<file path="src/rtl/mem_access_unit.sv">
// mem_access_unit: memory access sequencer that sits after addr_mux4.
// On an accepted start it latches the address and write data. It holds the
// memory enable for MEM_LAT cycles, then pulses done for one cycle. For reads
// it also returns the captured read word on dataOut.
// Optional feature: define ADDR_RANGE_CHECK_EN to reject addresses >= MEM_DEPTH.
module mem_access_unit #(
  parameter int ADDR_W    = 10,
  parameter int DATA_W    = 16,
  parameter int MEM_LAT   = 2,
  parameter int MEM_DEPTH = 1024
) (
  input  logic              clk,
  input  logic              reset_n,
  input  logic              start,
  input  logic              memRead,
  input  logic              memWrite,
  input  logic [ADDR_W-1:0] addrIn,
  input  logic [DATA_W-1:0] dataIn,
  input  logic [DATA_W-1:0] memRData,
  output logic [ADDR_W-1:0] memAddr,
  output logic [DATA_W-1:0] memWData,
  output logic              memEn,
  output logic              memWe,
  output logic [DATA_W-1:0] dataOut,
  output logic              busy,
  output logic              done,
  output logic              errFlag
);

  // A latency below one cycle makes no sense, so it is clamped to a single cycle.
  localparam int LAT   = (MEM_LAT < 1) ? 1 : MEM_LAT;
  localparam int CNT_W = (LAT > 1) ? $clog2(LAT) : 1;

  typedef enum logic [1:0] {
    IDLE   = 2'd0,
    ACCESS = 2'd1,
    DONE   = 2'd2
  } state_t;

  state_t           r_state;
  logic [CNT_W-1:0] r_cnt;
  logic             r_isWrite;

  logic w_singleOp;
  logic w_bothOps;
  logic w_addrOk;

  assign w_singleOp = memRead ^ memWrite;
  assign w_bothOps  = memRead & memWrite;

`ifdef ADDR_RANGE_CHECK_EN
  // Addresses beyond the populated memory are refused before any cycle starts.
  assign w_addrOk = (32'(addrIn) < 32'(MEM_DEPTH));
`else
  assign w_addrOk = 1'b1;
`endif

  // Sequencer: accepts a request in IDLE, holds the enable for LAT cycles, then pulses done.
  always_ff @(posedge clk or negedge reset_n) begin
    if (!reset_n) begin
      r_state   <= IDLE;
      r_cnt     <= '0;
      r_isWrite <= 1'b0;
      memAddr   <= '0;
      memWData  <= '0;
      memEn     <= 1'b0;
      memWe     <= 1'b0;
      dataOut   <= '0;
      busy      <= 1'b0;
      done      <= 1'b0;
      errFlag   <= 1'b0;
    end else begin
      case (r_state)
        IDLE: begin
          if (start && w_singleOp && w_addrOk) begin
            memAddr   <= addrIn;
            memWData  <= dataIn;
            r_isWrite <= memWrite;
            r_cnt     <= CNT_W'(LAT - 1);
            errFlag   <= 1'b0;
            busy      <= 1'b1;
            memEn     <= 1'b1;
            memWe     <= memWrite;
            r_state   <= ACCESS;
          end else if (start && (w_bothOps || (w_singleOp && !w_addrOk))) begin
            errFlag <= 1'b1;
          end
        end
        ACCESS: begin
          if (r_cnt == '0) begin
            if (!r_isWrite) begin
              dataOut <= memRData;
            end
            memEn   <= 1'b0;
            memWe   <= 1'b0;
            done    <= 1'b1;
            r_state <= DONE;
          end else begin
            r_cnt <= r_cnt - CNT_W'(1);
          end
        end
        DONE: begin
          done    <= 1'b0;
          busy    <= 1'b0;
          r_state <= IDLE;
        end
        default: begin
          memEn   <= 1'b0;
          memWe   <= 1'b0;
          done    <= 1'b0;
          busy    <= 1'b0;
          r_state <= IDLE;
        end
      endcase
    end
  end

endmodule

</file>
<file path="config.mk">
export PLATFORM = asap7
export DESIGN_NAME = mem_access_unit
export DESIGN_NICKNAME = d
export VERILOG_FILES = /design/src/rtl/mem_access_unit.sv
export SDC_FILE = /design/constraint.sdc
export NUM_CORES = 1
export LEC_CHECK = 0
export ABC_AREA = 1
export BUFFER_PORTS_ARGS = -buffer_cell BUFx4_ASAP7_75t_R
export CORE_AREA = 1 1 10.2 10.4
export CORNER = TC
export CTS_CLUSTER_DIAMETER = 10
export DETAILED_ROUTE_END_ITERATION = 16
export DIE_AREA = 0 0 11.2 11.4
export PLACE_DENSITY = 0.83
export RECOVER_POWER = 100
export SYNTH_ARGS = -nofsm -noshare
export SYNTH_HDL_FRONTEND = slang
export SYNTH_SLANG_ARGS = --single-unit
</file>
<file path="constraint.sdc">
# times in ps, capacitances in fF
create_clock -name clk -period 250 [get_ports clk]
set_clock_uncertainty 20 [all_clocks]
set_input_delay 12.5 -clock clk [delete_from_list [all_inputs] [get_ports clk]]
set_output_delay 12.5 -clock clk [all_outputs]
set_load 10 [all_outputs]
</file>
==> results of run 1 <==
==> sequential cells by signal, indices dropped and copies added, names as in the netlist <==
| name | flops |
|---|---|
| r_isWrite | 1 |
| busy | 1 |
| done | 1 |
| memWe | 1 |
| r_cnt | 1 |
| r_state | 2 |
| dataOut | 16 |
| errFlag | 1 |
| memAddr | 10 |
| memEn | 1 |
| memWData | 16 |
==> placed cells by master, fill, tap and decap left out, drive strengths merged <==
cell type	n
AO22	4
OAI21	46
INV	71
NAND2	20
DFFASRHQN	51
AO21	2
XOR2	1
TIEHI	51
BUF	256
AND2	3
NOR2	2
AOI21	2
OR3	1
NAND3	27
==> how the worst max path moves through the flow <==
stage          startpoint           to  slack [ps]  cells after the start
3_5_place_dp   r_state[0]   dataOut[6]           4                      7
3_3_place_gp   r_state[0]  dataOut[10]           9                      7
6_report       r_state[0]  dataOut[12]          -3                      7
5_1_grt        r_state[0]  dataOut[12]          -7                      7
2_1_floorplan  r_state[1]  dataOut[10]           8                      6
4_1_cts        r_state[0]  dataOut[10]         0.8                      7
==> layout make-up <==
type,count,share of cell area
Tie cell,51,0.0362
Sequential cell,51,0.314
Clock inverter,3,0.00379
Timing Repair Buffer,251,0.327
Inverter,68,0.0513
Tap cell,68,0.0322
Multi-Input combinational cell,108,0.230
Clock buffer,5,0.00592
==> metal layers <==
metal,part of all wire,track usage
M2,0.33,0.173
M3,0.53,0.175
M4,0.10,0.0372
M5,0.040,0.0236
M6,0,0
M7,0,0
==> worst register-to-register path, stage by stage (launching register included) <==
cell         delay (ps)
DFFASRHQNx1          82
INVx3                17
NAND2x2              16
NOR2x2               18
NAND2x2              20
BUFx6f               32
NAND2x2              20
OAI21x1              10
==> power by group through the flow <==
stage	clock (mW)	sequential (mW)	combinational, mW
after global placement	0	0.496	1.07
final	0.106	0.491	1.07
after floorplan	0	0.490	0.828
after global routing	0.113	0.498	1.10
after CTS	0.106	0.488	1.12
after detailed placement	0	0.498	1.08
==> per-stage QoR <==
stage | total power, mW | cells
6_report | 1.66 | 605
5_1_grt | 1.72 | 605
3_3_place_gp | 1.57 | 447
3_5_place_dp | 1.58 | 447
2_1_floorplan | 1.32 | 290
4_1_cts | 1.72 | 559
==> logic make-up (layout without fill, tap and decap cells) <==
family	Yosys count	in the layout
AO/OA/AOI/OAI	54	54
other	1	51
flip-flops	51	51
XOR/XNOR	1	1
AND/OR/NAND/NOR	53	53
buffers and inverters	80	327
==> what timing repair did <==
item | 4_1_cts | 5_1_grt
setup buffers | 2 | 0
hold buffers | 102 | 46
hold endpoints to repair | 96 | 29
endpoints found under the setup margin | 5 | 13
pin swaps | 0 | 2
gates resized for setup | 0 | 2
==> results by group, run 1 <==
Status
  • Outcome: finished, violations left
  • Failing checks: setup timing

Logic synthesis
  • Post-synthesis compound-gate area fraction: 0.164
  • Register area share after synthesis: 0.503
  • Simple-Gate Fraction of Synth Area: 0.201
  • Yosys top cell area share: 0.503
  • Synth Cell Area: 38.4 um^2
  • Synthesized instance count: 240
  • Synth top area cells: DFFASRHQNx1 50%, OAI21x1 14%, NAND3x1 11%
  • #FFs+latches synth: 51
  • Avg Inst Size Synth: 0.160 um^2
  • Area leader, netlist: DFFASRHQNx1
  • Ys Warns: 1
  • Top cells by count, synth: 56 x INVx1, 51 x DFFASRHQNx1, 46 x OAI21x1
  • XOR/XNOR Fraction of Synth Area: 0.00418
  • Post-synth ARST share: 1.00
  • Adder-cell area share of the yosys netlist: 0
  • Post-synth top flop: DFFASRHQNx1
  • Largest family of logic cells by synthesized area: simple AND/OR/NAND/NOR gates
  • Post-synth cell types: 21
  • Count leader, synth: INVx1

Detailed routing
  • # DRC: 0
  • Initial DRT Pass Iterations: 5
  • 1st-iter DRT viols: 45
  • Via density: 5.38
  • Routed wire length: 958 um
  • WL M2: 316 um
  • Wire per inst: 1.58 um
  • DR vias: 3,253
  • Antenna Nets Post-Route: 0
  • WL M3: 505 um
  • M4 WL: 97 um

Timing
  • RSZ-0062 raised after global routing: yes
  • Max Clk Rate: 3.96 GHz
  • Rel. slew slack: 0.293
  • Slew @ Worst Pin: 226 ps
  • Fin crit share: 1.01
  • Final setup vio count: 3
  • Slew Viols, Final: 0
  • Final Hold Fails: 0
  • Period minus WS final: 253 ps
  • Final worst slack: -2.80 ps
  • Final hold slack: 1.50 ps
  • Final TNS setup: -3.66 ps

Pwr
  • P per Cell Area: 27,000 nW/um^2
  • Net Sw Frac: 0.551
  • Leak: 43.6 nW
  • Psw: 0.918 mW
  • VDD IR max: 8.33 mV
  • Clock share of power: 0.064
  • Internal power: 0.747 mW
  • Flop pwr share: 0.295
  • Combinational power share: 0.642

Placement
  • Port bufs: 93
  • Placement Setup Slack: 3.65 ps
  • Post-Place Cell Area: 51.3 um^2
  • DP Wirelength: 549 um
  • GP Congestion: 0.530

Finish
  • Fin area: 61.6 um^2
  • End-of-flow core utilization: 0.735
  • Share of cells above drive strength 1: 0.546
  • Multi-input combinational cell area: 14.2 um^2
  • # fillers: 357
  • ANT cells: 0
  • Register area: 19.3 um^2
  • Nets@finish: 583
  • Layout overhead on the synthesized area: 60.4%

Critical path
  • Worst path slowest cell: DFFASRHQNx1
  • Worst R2R Setup Slack: -3 ps
  • Critical path, cell by cell: INVx3 > NAND2x2 > NOR2x2 > NAND2x2 > BUFx6f > NAND2x2 > OAI21x1
  • Setup CP Type: reg -> reg
  • Most common cell on crit path: NAND2x2
  • Crit path arrival time: 273 ps
  • Crit end category: flop
  • CP max FO: 12
  • Startpoint types: flop
  • Top Family by Delay on Critical Path: flip-flops
  • Required time worst endpoint: 270 ps
  • Buf/Inv on CP: 2
  • RR Startpoint: r_state[0]
  • Worst r2r path cells: 7
  • Worst R2R End: dataOut[12]
  • Largest incremental delay on the critical path: 82 ps

Floorplan
  • Initial Util: 0.458
  • Die Y-Extent: 11.4 um
  • Die width: 11.2 um
  • Die ar.: 128 um^2
  • Cell Rows: 34
  • Ports: 94
  • Core Area: 83.8 um^2

GRT
  • Pin count of the biggest net entering global routing: 52
  • Vias in the first global route: 3,059
  • Gr usage total: 0.0837
  • First-pass GRT wire length: 1430 um
  • Grt ovf: 0

Worst hold path
  • Hold depth: 6
  • Hold Crit Start: memRData[10]
  • Hold EP: dataOut[10]
  • Tightest Hold Check Type: in -> reg

Clock tree
  • CTS tree: done
  • Num CTS Buffers: 5
  • Max Root-Sink Buffers: 2
  • Clock latency on the worst-skew pair: 58 ps
  • Root Buffer: BUFx2
  • CTS clk-pin slew, worst paths: 48 ps
  • Clk sinks: 51
  • Htree depth: 2

Flow run
  • Max Cap Viol: 0
No activity file was read; power rests on OpenSTA's default activity.
==> run 2: changes to the inputs <==
--- a/config.mk
+++ b/config.mk
@@ -5,14 +5,15 @@
 export SDC_FILE = /design/constraint.sdc
 export NUM_CORES = 1
 export LEC_CHECK = 0
-export ABC_AREA = 1
 export BUFFER_PORTS_ARGS = -buffer_cell BUFx4_ASAP7_75t_R
-export CORE_AREA = 1 1 10.2 10.4
+export CORE_AREA = 1 1 9.7 9.9
 export CORNER = TC
+export CTS_BUF_LIST = BUFx8_ASAP7_75t_R
 export CTS_CLUSTER_DIAMETER = 10
 export DETAILED_ROUTE_END_ITERATION = 16
-export DIE_AREA = 0 0 11.2 11.4
-export PLACE_DENSITY = 0.83
+export DIE_AREA = 0 0 10.7 10.9
+export HOLD_SLACK_MARGIN = 15.0
+export PLACE_DENSITY = 0.85
 export RECOVER_POWER = 100
 export SYNTH_ARGS = -nofsm -noshare
 export SYNTH_HDL_FRONTEND = slang
==> results by group, run 2 <==
Status
  • Outcome: finished, final reports clean

Logic synthesis
  • Synthesized instance count: 227 (-5.4%)
  • Largest family of logic cells by synthesized area: compound AO/OA/AOI/OAI gates
  • Avg Inst Size Synth: 0.154 um^2 (-3.8%)
  • Yosys top cell area share: 0.553 (+0.0500)
  • Post-synth cell types: 23 (+9.5%)
  • Ys Warns: 1 (unchanged)
  • Post-synthesis compound-gate area fraction: 0.235 (+0.0705)
  • Adder-cell area share of the yosys netlist: 0 (unchanged)
  • Synth top area cells: DFFASRHQNx1 55%, AOI21x1 9.0%, AO21x1 7.3%
  • Post-synth ARST share: 1.00 (unchanged)
  • Simple-Gate Fraction of Synth Area: 0.0822 (-0.119)
  • Register area share after synthesis: 0.553 (+0.0500)
  • Synth Cell Area: 34.9 um^2 (-9.0%)
  • #FFs+latches synth: 51 (unchanged)
  • Top cells by count, synth: 51 x DFFASRHQNx1, 50 x INVx1, 29 x AO21x1
  • Post-synth top flop: DFFASRHQNx1
  • Count leader, synth: DFFASRHQNx1
  • XOR/XNOR Fraction of Synth Area: 0.00459 (+0.000415)
  • Area leader, netlist: DFFASRHQNx1

Timing
  • Period minus WS final: 245 ps (-7.81 ps)
  • RSZ-0062 raised after global routing: no
  • Fin crit share: 0.980 (-0.0312)
  • Final Hold Fails: 0 (unchanged)
  • Max Clk Rate: 4.08 GHz (+3.2%)
  • Slew Viols, Final: 0 (unchanged)
  • Final setup vio count: 0 (-3)
  • Slew @ Worst Pin: 232 ps (+6.36 ps)
  • Rel. slew slack: 0.274 (-0.0199)
  • Final hold slack: 17.1 ps (+15.6 ps)

Floorplan
  • Die width: 10.7 um (-4.5%)
  • Initial Util: 0.468 (+0.00956)
  • Cell Rows: 32 (-5.9%)
  • Core Area: 74.6 um^2 (-11%)
  • Die Y-Extent: 10.9 um (-4.4%)
  • Die ar.: 117 um^2 (-8.7%)
  • Ports: 94 (unchanged)

Detailed routing
  • Initial DRT Pass Iterations: 3 (-2)
  • Wire per inst: 1.53 um (-3.3%)
  • Via density: 5.68 (+5.7%)
  • 1st-iter DRT viols: 72 (+60%)
  • WL M3: 441 um (-13%)
  • DR vias: 3,154 (-3.0%)
  • M4 WL: 95 um (-2.1%)
  • # DRC: 0 (unchanged)
  • Antenna Nets Post-Route: 0 (unchanged)
  • WL M2: 274 um (-13%)
  • Routed wire length: 850 um (-11%)

Finish
  • Share of cells above drive strength 1: 0.521 (-0.0242)
  • Nets@finish: 537 (-7.9%)
  • Top Registers: dataOut: 16 flops, memWData: 16 flops, memAddr: 10 flops
  • End-of-flow core utilization: 0.749 (+0.0134)
  • Commonest non-fill, non-tap cell in the layout: BUFx2
  • ANT cells: 0 (unchanged)
  • Most frequent cells in the layout: 169 x BUFx2, 52 x INVx1, 51 x DFFASRHQNx1, 51 x TIEHIx1, 46 x BUFx4
  • Layout overhead on the synthesized area: 60.0%
  • Fin cells: 555 (-8.3%)

Clock tree
  • Htree depth: 2 (unchanged)
  • Max Root-Sink Buffers: 2 (unchanged)
  • CTS tree: done
  • CTS clk-pin slew, worst paths: 18 ps (-30 ps)
  • Clk sinks: 51 (unchanged)
  • Num CTS Buffers: 5 (unchanged)
  • Root Buffer: BUFx8
  • Clock latency on the worst-skew pair: 48 ps (-9 ps)

Pwr
  • Flop pwr share: 0.285 (-0.010)
  • Clock share of power: 0.088 (+0.024)
  • Combinational power share: 0.627 (-0.015)
  • Total power: 1.65 mW (-0.62%)
  • Net Sw Frac: 0.496 (-0.0554)
  • Internal power: 0.834 mW (+12%)
  • P per Cell Area: 29,600 nW/um^2 (+9.5%)
  • Leak: 38.9 nW (-11%)
  • VDD IR max: 6.72 mV (-19%)
  • Psw: 0.820 mW (-11%)

Critical path
  • Worst r2r path cells: 5 (-2)
  • Startpoint types: flop
  • Crit path arrival time: 257 ps (-16 ps)
  • RR Startpoint: r_state[1]
  • Worst R2R End: memWData[6]
  • Setup CP Type: reg -> reg
  • Required time worst endpoint: 262 ps (-8 ps)
  • Worst R2R Setup Slack: 5 ps (+8 ps)
  • CP max FO: 30 (+18)
  • Crit end category: flop

GRT
  • Pin count of the biggest net entering global routing: 52 (unchanged)
  • Gr usage total: 0.0862 (+0.00249)
  • Vias in the first global route: 3,004 (-1.8%)
  • First-pass GRT wire length: 1330 um (-6.5%)
  • Grt ovf: 0 (unchanged)

Worst hold path
  • Hold depth: 4 (-2)
  • Hold EP: r_isWrite
  • Hold Crit Start: memWrite
  • Tightest Hold Check Type: in -> reg

Placement
  • Port bufs: 93 (unchanged)
  • Dpl cells: 425 (-4.9%)
  • DP Wirelength: 516 um (-5.9%)
  • GP Congestion: 0.546 (+3.0%)

Flow run
  • Max Cap Viol: 0 (unchanged)
-- run 2: cell count changes after synthesis, sizes merged, moves of 4 or more --
cell / delta
NAND3: -26
AOI21: +25
AO21: +47
OAI21: -45
AND5: +16
AO22: -4
INV: -16
NAND2: -19
BUF: +5
-- run 2: kinds of logic (layout without fill, tap and decap cells) --
family,Yosys count,count (layout)
AOI/OAI and AO/OA,80,80
xor gates and xnor gates,1,1
buffers and inverters,69,283
DFF,51,51
other,1,51
and+or+nand+nor,25,25
-- run 2: how the worst max path moves through the flow --
| stage | startpoint | end |
|---|---|---|
| 2_1_floorplan | r_state[0] | dataOut[10] |
| 3_3_place_gp | r_state[1] | memWData[3] |
| 3_5_place_dp | r_state[1] | memAddr[6] |
| 4_1_cts | r_state[1] | memWData[14] |
| 5_1_grt | r_cnt | memWe |
| 6_report | r_state[1] | memWData[6] |
-- run 2: per-layer routing --
| layer | global-route usage | part of all wire | up-vias |
|---|---|---|---|
| M1 | - | - | 1225 |
| M2 | 0.177 | 0.32 | 1668 |
| M3 | 0.180 | 0.52 | 208 |
| M4 | 0.0333 | 0.11 | 53 |
| M5 | 0.0297 | 0.045 | 0 |
| M6 | 0 | 0 | 0 |
| M7 | 0 | 0 | - |
-- run 2: repair_timing --
action | in CTS | in global routing
pin swaps | 0 | 0
hold buffers | 102 | 18
gates resized for setup | 1 | 0
endpoints found under the hold margin | 96 | 9
setup buffers | 0 | 2
endpoints found under the setup margin | 10 | 12
-- run 2: worst max-delay path, stage by stage (launching register included) --
cell and delay, ps:
DFFASRHQNx1 73, AND3x4 36, BUFx6f 29, AOI21x1 20
AO21x1 20, BUFx2 18
-- run 2: power by group through the flow --
| stage | clock network (mW) | logic, mW | registers, mW |
|---|---|---|---|
| final | 0.146 | 1.04 | 0.471 |
| after global routing | 0.153 | 1.07 | 0.478 |
| after CTS | 0.147 | 1.09 | 0.471 |
| after detailed placement | 0 | 1.00 | 0.476 |
| after global placement | 0 | 0.996 | 0.475 |
| after floorplan | 0 | 0.771 | 0.471 |
-- run 2: area by class of cell --
class | instances | area (um^2)
flip-flops and latches | 51 | 19.3
fillers | 370 | 18.7
repair buffers | 223 | 17.8
multi-input cells | 106 | 11.3
inverters | 52 | 2.33
tie cells | 51 | 2.23
well taps | 64 | 1.87
clock buffers | 5 | 0.875
clock inverters | 3 | 0.146
-- run 2: metrics by stage --
stage / worst slack [ps] / setup TNS, ps / area [um^2]
final: 5.01 / 0 / 55.9
after detailed placement: -0.0359 / -0.0359 / 47.3
after floorplan: 16.1 / 0 / 37.1
after global routing: 2.30 / 0 / 55.9
after global placement: 5.19 / 0 / 47.3
after CTS: 8.03 / 0 / 55.8
==> run 3: changes to the inputs <==
--- a/config.mk
+++ b/config.mk
@@ -15,6 +15,7 @@
 export HOLD_SLACK_MARGIN = 15.0
 export PLACE_DENSITY = 0.85
 export RECOVER_POWER = 100
+export SETUP_SLACK_MARGIN = 20.0
 export SYNTH_ARGS = -nofsm -noshare
 export SYNTH_HDL_FRONTEND = slang
 export SYNTH_SLANG_ARGS = --single-unit
==> results by group, run 3 (synthesis gave the netlist of run 2 again) <==
Status
  • Outcome: finished, final reports clean

Placement
  • GP Congestion: 0.517 (-5.2%)
  • Dpl cells: 423 (-0.47%)
  • Post-Place Cell Area: 47.2 um^2 (-0.37%)
  • Port bufs: 93 (unchanged)
  • DP Wirelength: 534 um (+3.4%)

Floorplan
  • Die width: 10.7 um (unchanged)
  • Initial Util: 0.468 (unchanged)
  • Ports: 94 (unchanged)
  • Cell Rows: 32 (unchanged)
  • Die Y-Extent: 10.9 um (unchanged)
  • Core Area: 74.6 um^2 (unchanged)
  • Die ar.: 117 um^2 (unchanged)

Pwr
  • Leak: 38.6 nW (-0.94%)
  • VDD IR max: 7.82 mV (+16%)
  • Total power: 1.60 mW (-3.2%)
  • P per Cell Area: 28,700 nW/um^2 (-2.9%)

Finish
  • Fin cells: 550 (-0.90%)
  • ANT cells: 0 (unchanged)
  • Share of cells above drive strength 1: 0.521 (-0.000809)
  • Fin area: 55.7 um^2 (-0.31%)
  • Most frequent cells in the layout: 167 x BUFx2, 51 x DFFASRHQNx1, 51 x TIEHIx1
  • End-of-flow core utilization: 0.746 (-0.00234)
  • Top Registers: dataOut: 16 flops, memWData: 16 flops, memAddr: 10 flops
  • Layout overhead on the synthesized area: 59.5%
  • Nets@finish: 532 (-0.93%)
  • Commonest non-fill, non-tap cell in the layout: BUFx2

Clock tree
  • Num CTS Buffers: 5 (unchanged)
  • Clk sinks: 51 (unchanged)
  • Htree depth: 2 (unchanged)
  • CTS tree: done
  • Root Buffer: BUFx8
  • Clock latency on the worst-skew pair: 50 ps (+2 ps)
  • CTS clk-pin slew, worst paths: 21 ps (+3 ps)
  • Max Root-Sink Buffers: 2 (unchanged)

Detailed routing
  • WL M2: 270 um (-1.5%)
  • Initial DRT Pass Iterations: 4 (+1)
  • DR vias: 3,131 (-0.73%)
  • WL M3: 456 um (+3.4%)
  • Routed wire length: 860 um (+1.2%)
  • Via density: 5.69 (+0.17%)
  • # DRC: 0 (unchanged)
  • Wire per inst: 1.56 um (+2.1%)
  • 1st-iter DRT viols: 94 (+31%)
  • M4 WL: 93 um (-2.1%)
  • Antenna Nets Post-Route: 0 (unchanged)

Critical path
  • Critical path, cell by cell: BUFx2 > AND5x1 > AO21x1
  • Setup CP Type: reg -> reg
  • Top Family by Delay on Critical Path: flip-flops
  • Crit path arrival time: 247 ps (-10 ps)
  • Largest incremental delay on the critical path: 68 ps (-5 ps)
  • Startpoint types: flop
  • Required time worst endpoint: 263 ps (about the same)
  • Buf/Inv on CP: 1 (-1)
  • Worst path slowest cell: DFFASRHQNx1
  • Crit end category: flop
  • CP max FO: 24 (-20%)

Timing
  • Final TNS setup: 0 ps (unchanged)
  • Max Clk Rate: 4.28 GHz (+4.8%)
  • RSZ-0062 raised after global routing: no
  • Fin crit share: 0.935 (-0.0449)
  • Slew @ Worst Pin: 224 ps (-8.39 ps)
  • Period minus WS final: 234 ps (-11.2 ps)
  • Slew Viols, Final: 0 (unchanged)
  • Rel. slew slack: 0.300 (+0.0262)
  • Final setup vio count: 0 (unchanged)
  • Final Hold Fails: 0 (unchanged)

GRT
  • First-pass GRT wire length: 1380 um (+3.3%)
  • Grt ovf: 0 (unchanged)
  • Vias in the first global route: 3,141 (+4.6%)
  • Gr usage total: 0.0898 (+0.00359)
  • Pin count of the biggest net entering global routing: 52 (unchanged)

Worst hold path
  • Tightest Hold Check Type: in -> reg

Flow run
  • Max Cap Viol: 0 (unchanged)
-- run 3: changes by cell type in the layout (fill, tap and decap cells not counted) --
cell    previous run  this run
INVx5              0         1
INVx2              2         1
BUFx3              6         2
BUFx2            169       167
BUFx10             0         1
INVx4              1         2
INVx3              0         1
INVx1             52        50
-- run 3: cell type report --
type / instances / area (um^2)
Sequential cell: 51 / 19.3
Fill cell: 362 / 18.9
Timing Repair Buffer: 218 / 17.5
Multi-Input combinational cell: 106 / 11.3
Inverter: 52 / 2.36
Tie cell: 51 / 2.23
Tap cell: 64 / 1.87
Clock buffer: 5 / 0.875
Clock inverter: 3 / 0.233
-- run 3: report_power, final --
group / switching [mW] / leakage, nW / total [mW] / internal [mW]
Combinational: 0.662 / 28.5 / 0.976 / 0.313
Clock: 0.0813 / 1.45 / 0.155 / 0.0737
Sequential: 0.0716 / 8.64 / 0.471 / 0.399
-- run 3: path summary, 6_finish.rpt --
check / from / endpoint / slack, ps / cells after the start
max in group asynchronous: reset_n / memAddr[9] / 141 / 3
worst max register to register: r_state[1] / dataOut[1] / 16 / 3
min in group asynchronous: reset_n / dataOut[0] / 19 / 3
worst min register to register: dataOut[0] / dataOut[0] / 50 / 2
worst max-delay path: r_state[1] / dataOut[1] / 16 / 3
worst min-delay path: memWrite / r_isWrite / 14 / 4
-- run 3: tightest hold or removal path, cell delays in order --
cell	delay, ps
BUFx2	15
BUFx4	26
BUFx2	22
AO21x2	24
-- run 3: metrics by stage --
step,hold slack [ps],setup WS (ps)
floorplan,-28.7,19.8
global placement,20.6,-3.59
detailed placement,20.4,-7.10
CTS,4.81,22.7
global route,16.1,10.3
finish,13.7,16.2
-- run 3: what timing repair did --
action / 4_1_cts / 5_1_grt
gates resized for setup: 1 / 1
endpoints found under the setup margin: 31 / 11
setup buffers: 1 / 0
endpoints found under the hold margin: 96 / 17
hold buffers: 101 / 17
pin swaps: 0 / 1
-- run 3: metal layers --
metal / part of all wire / vias up / GRT usage
M1: - / 1215 / -
M6: 0 / 0 / 0
M5: 0.047 / 0 / 0.0283
M7: 0 / - / 0
M4: 0.11 / 52 / 0.0337
M3: 0.53 / 224 / 0.198
M2: 0.31 / 1640 / 0.175
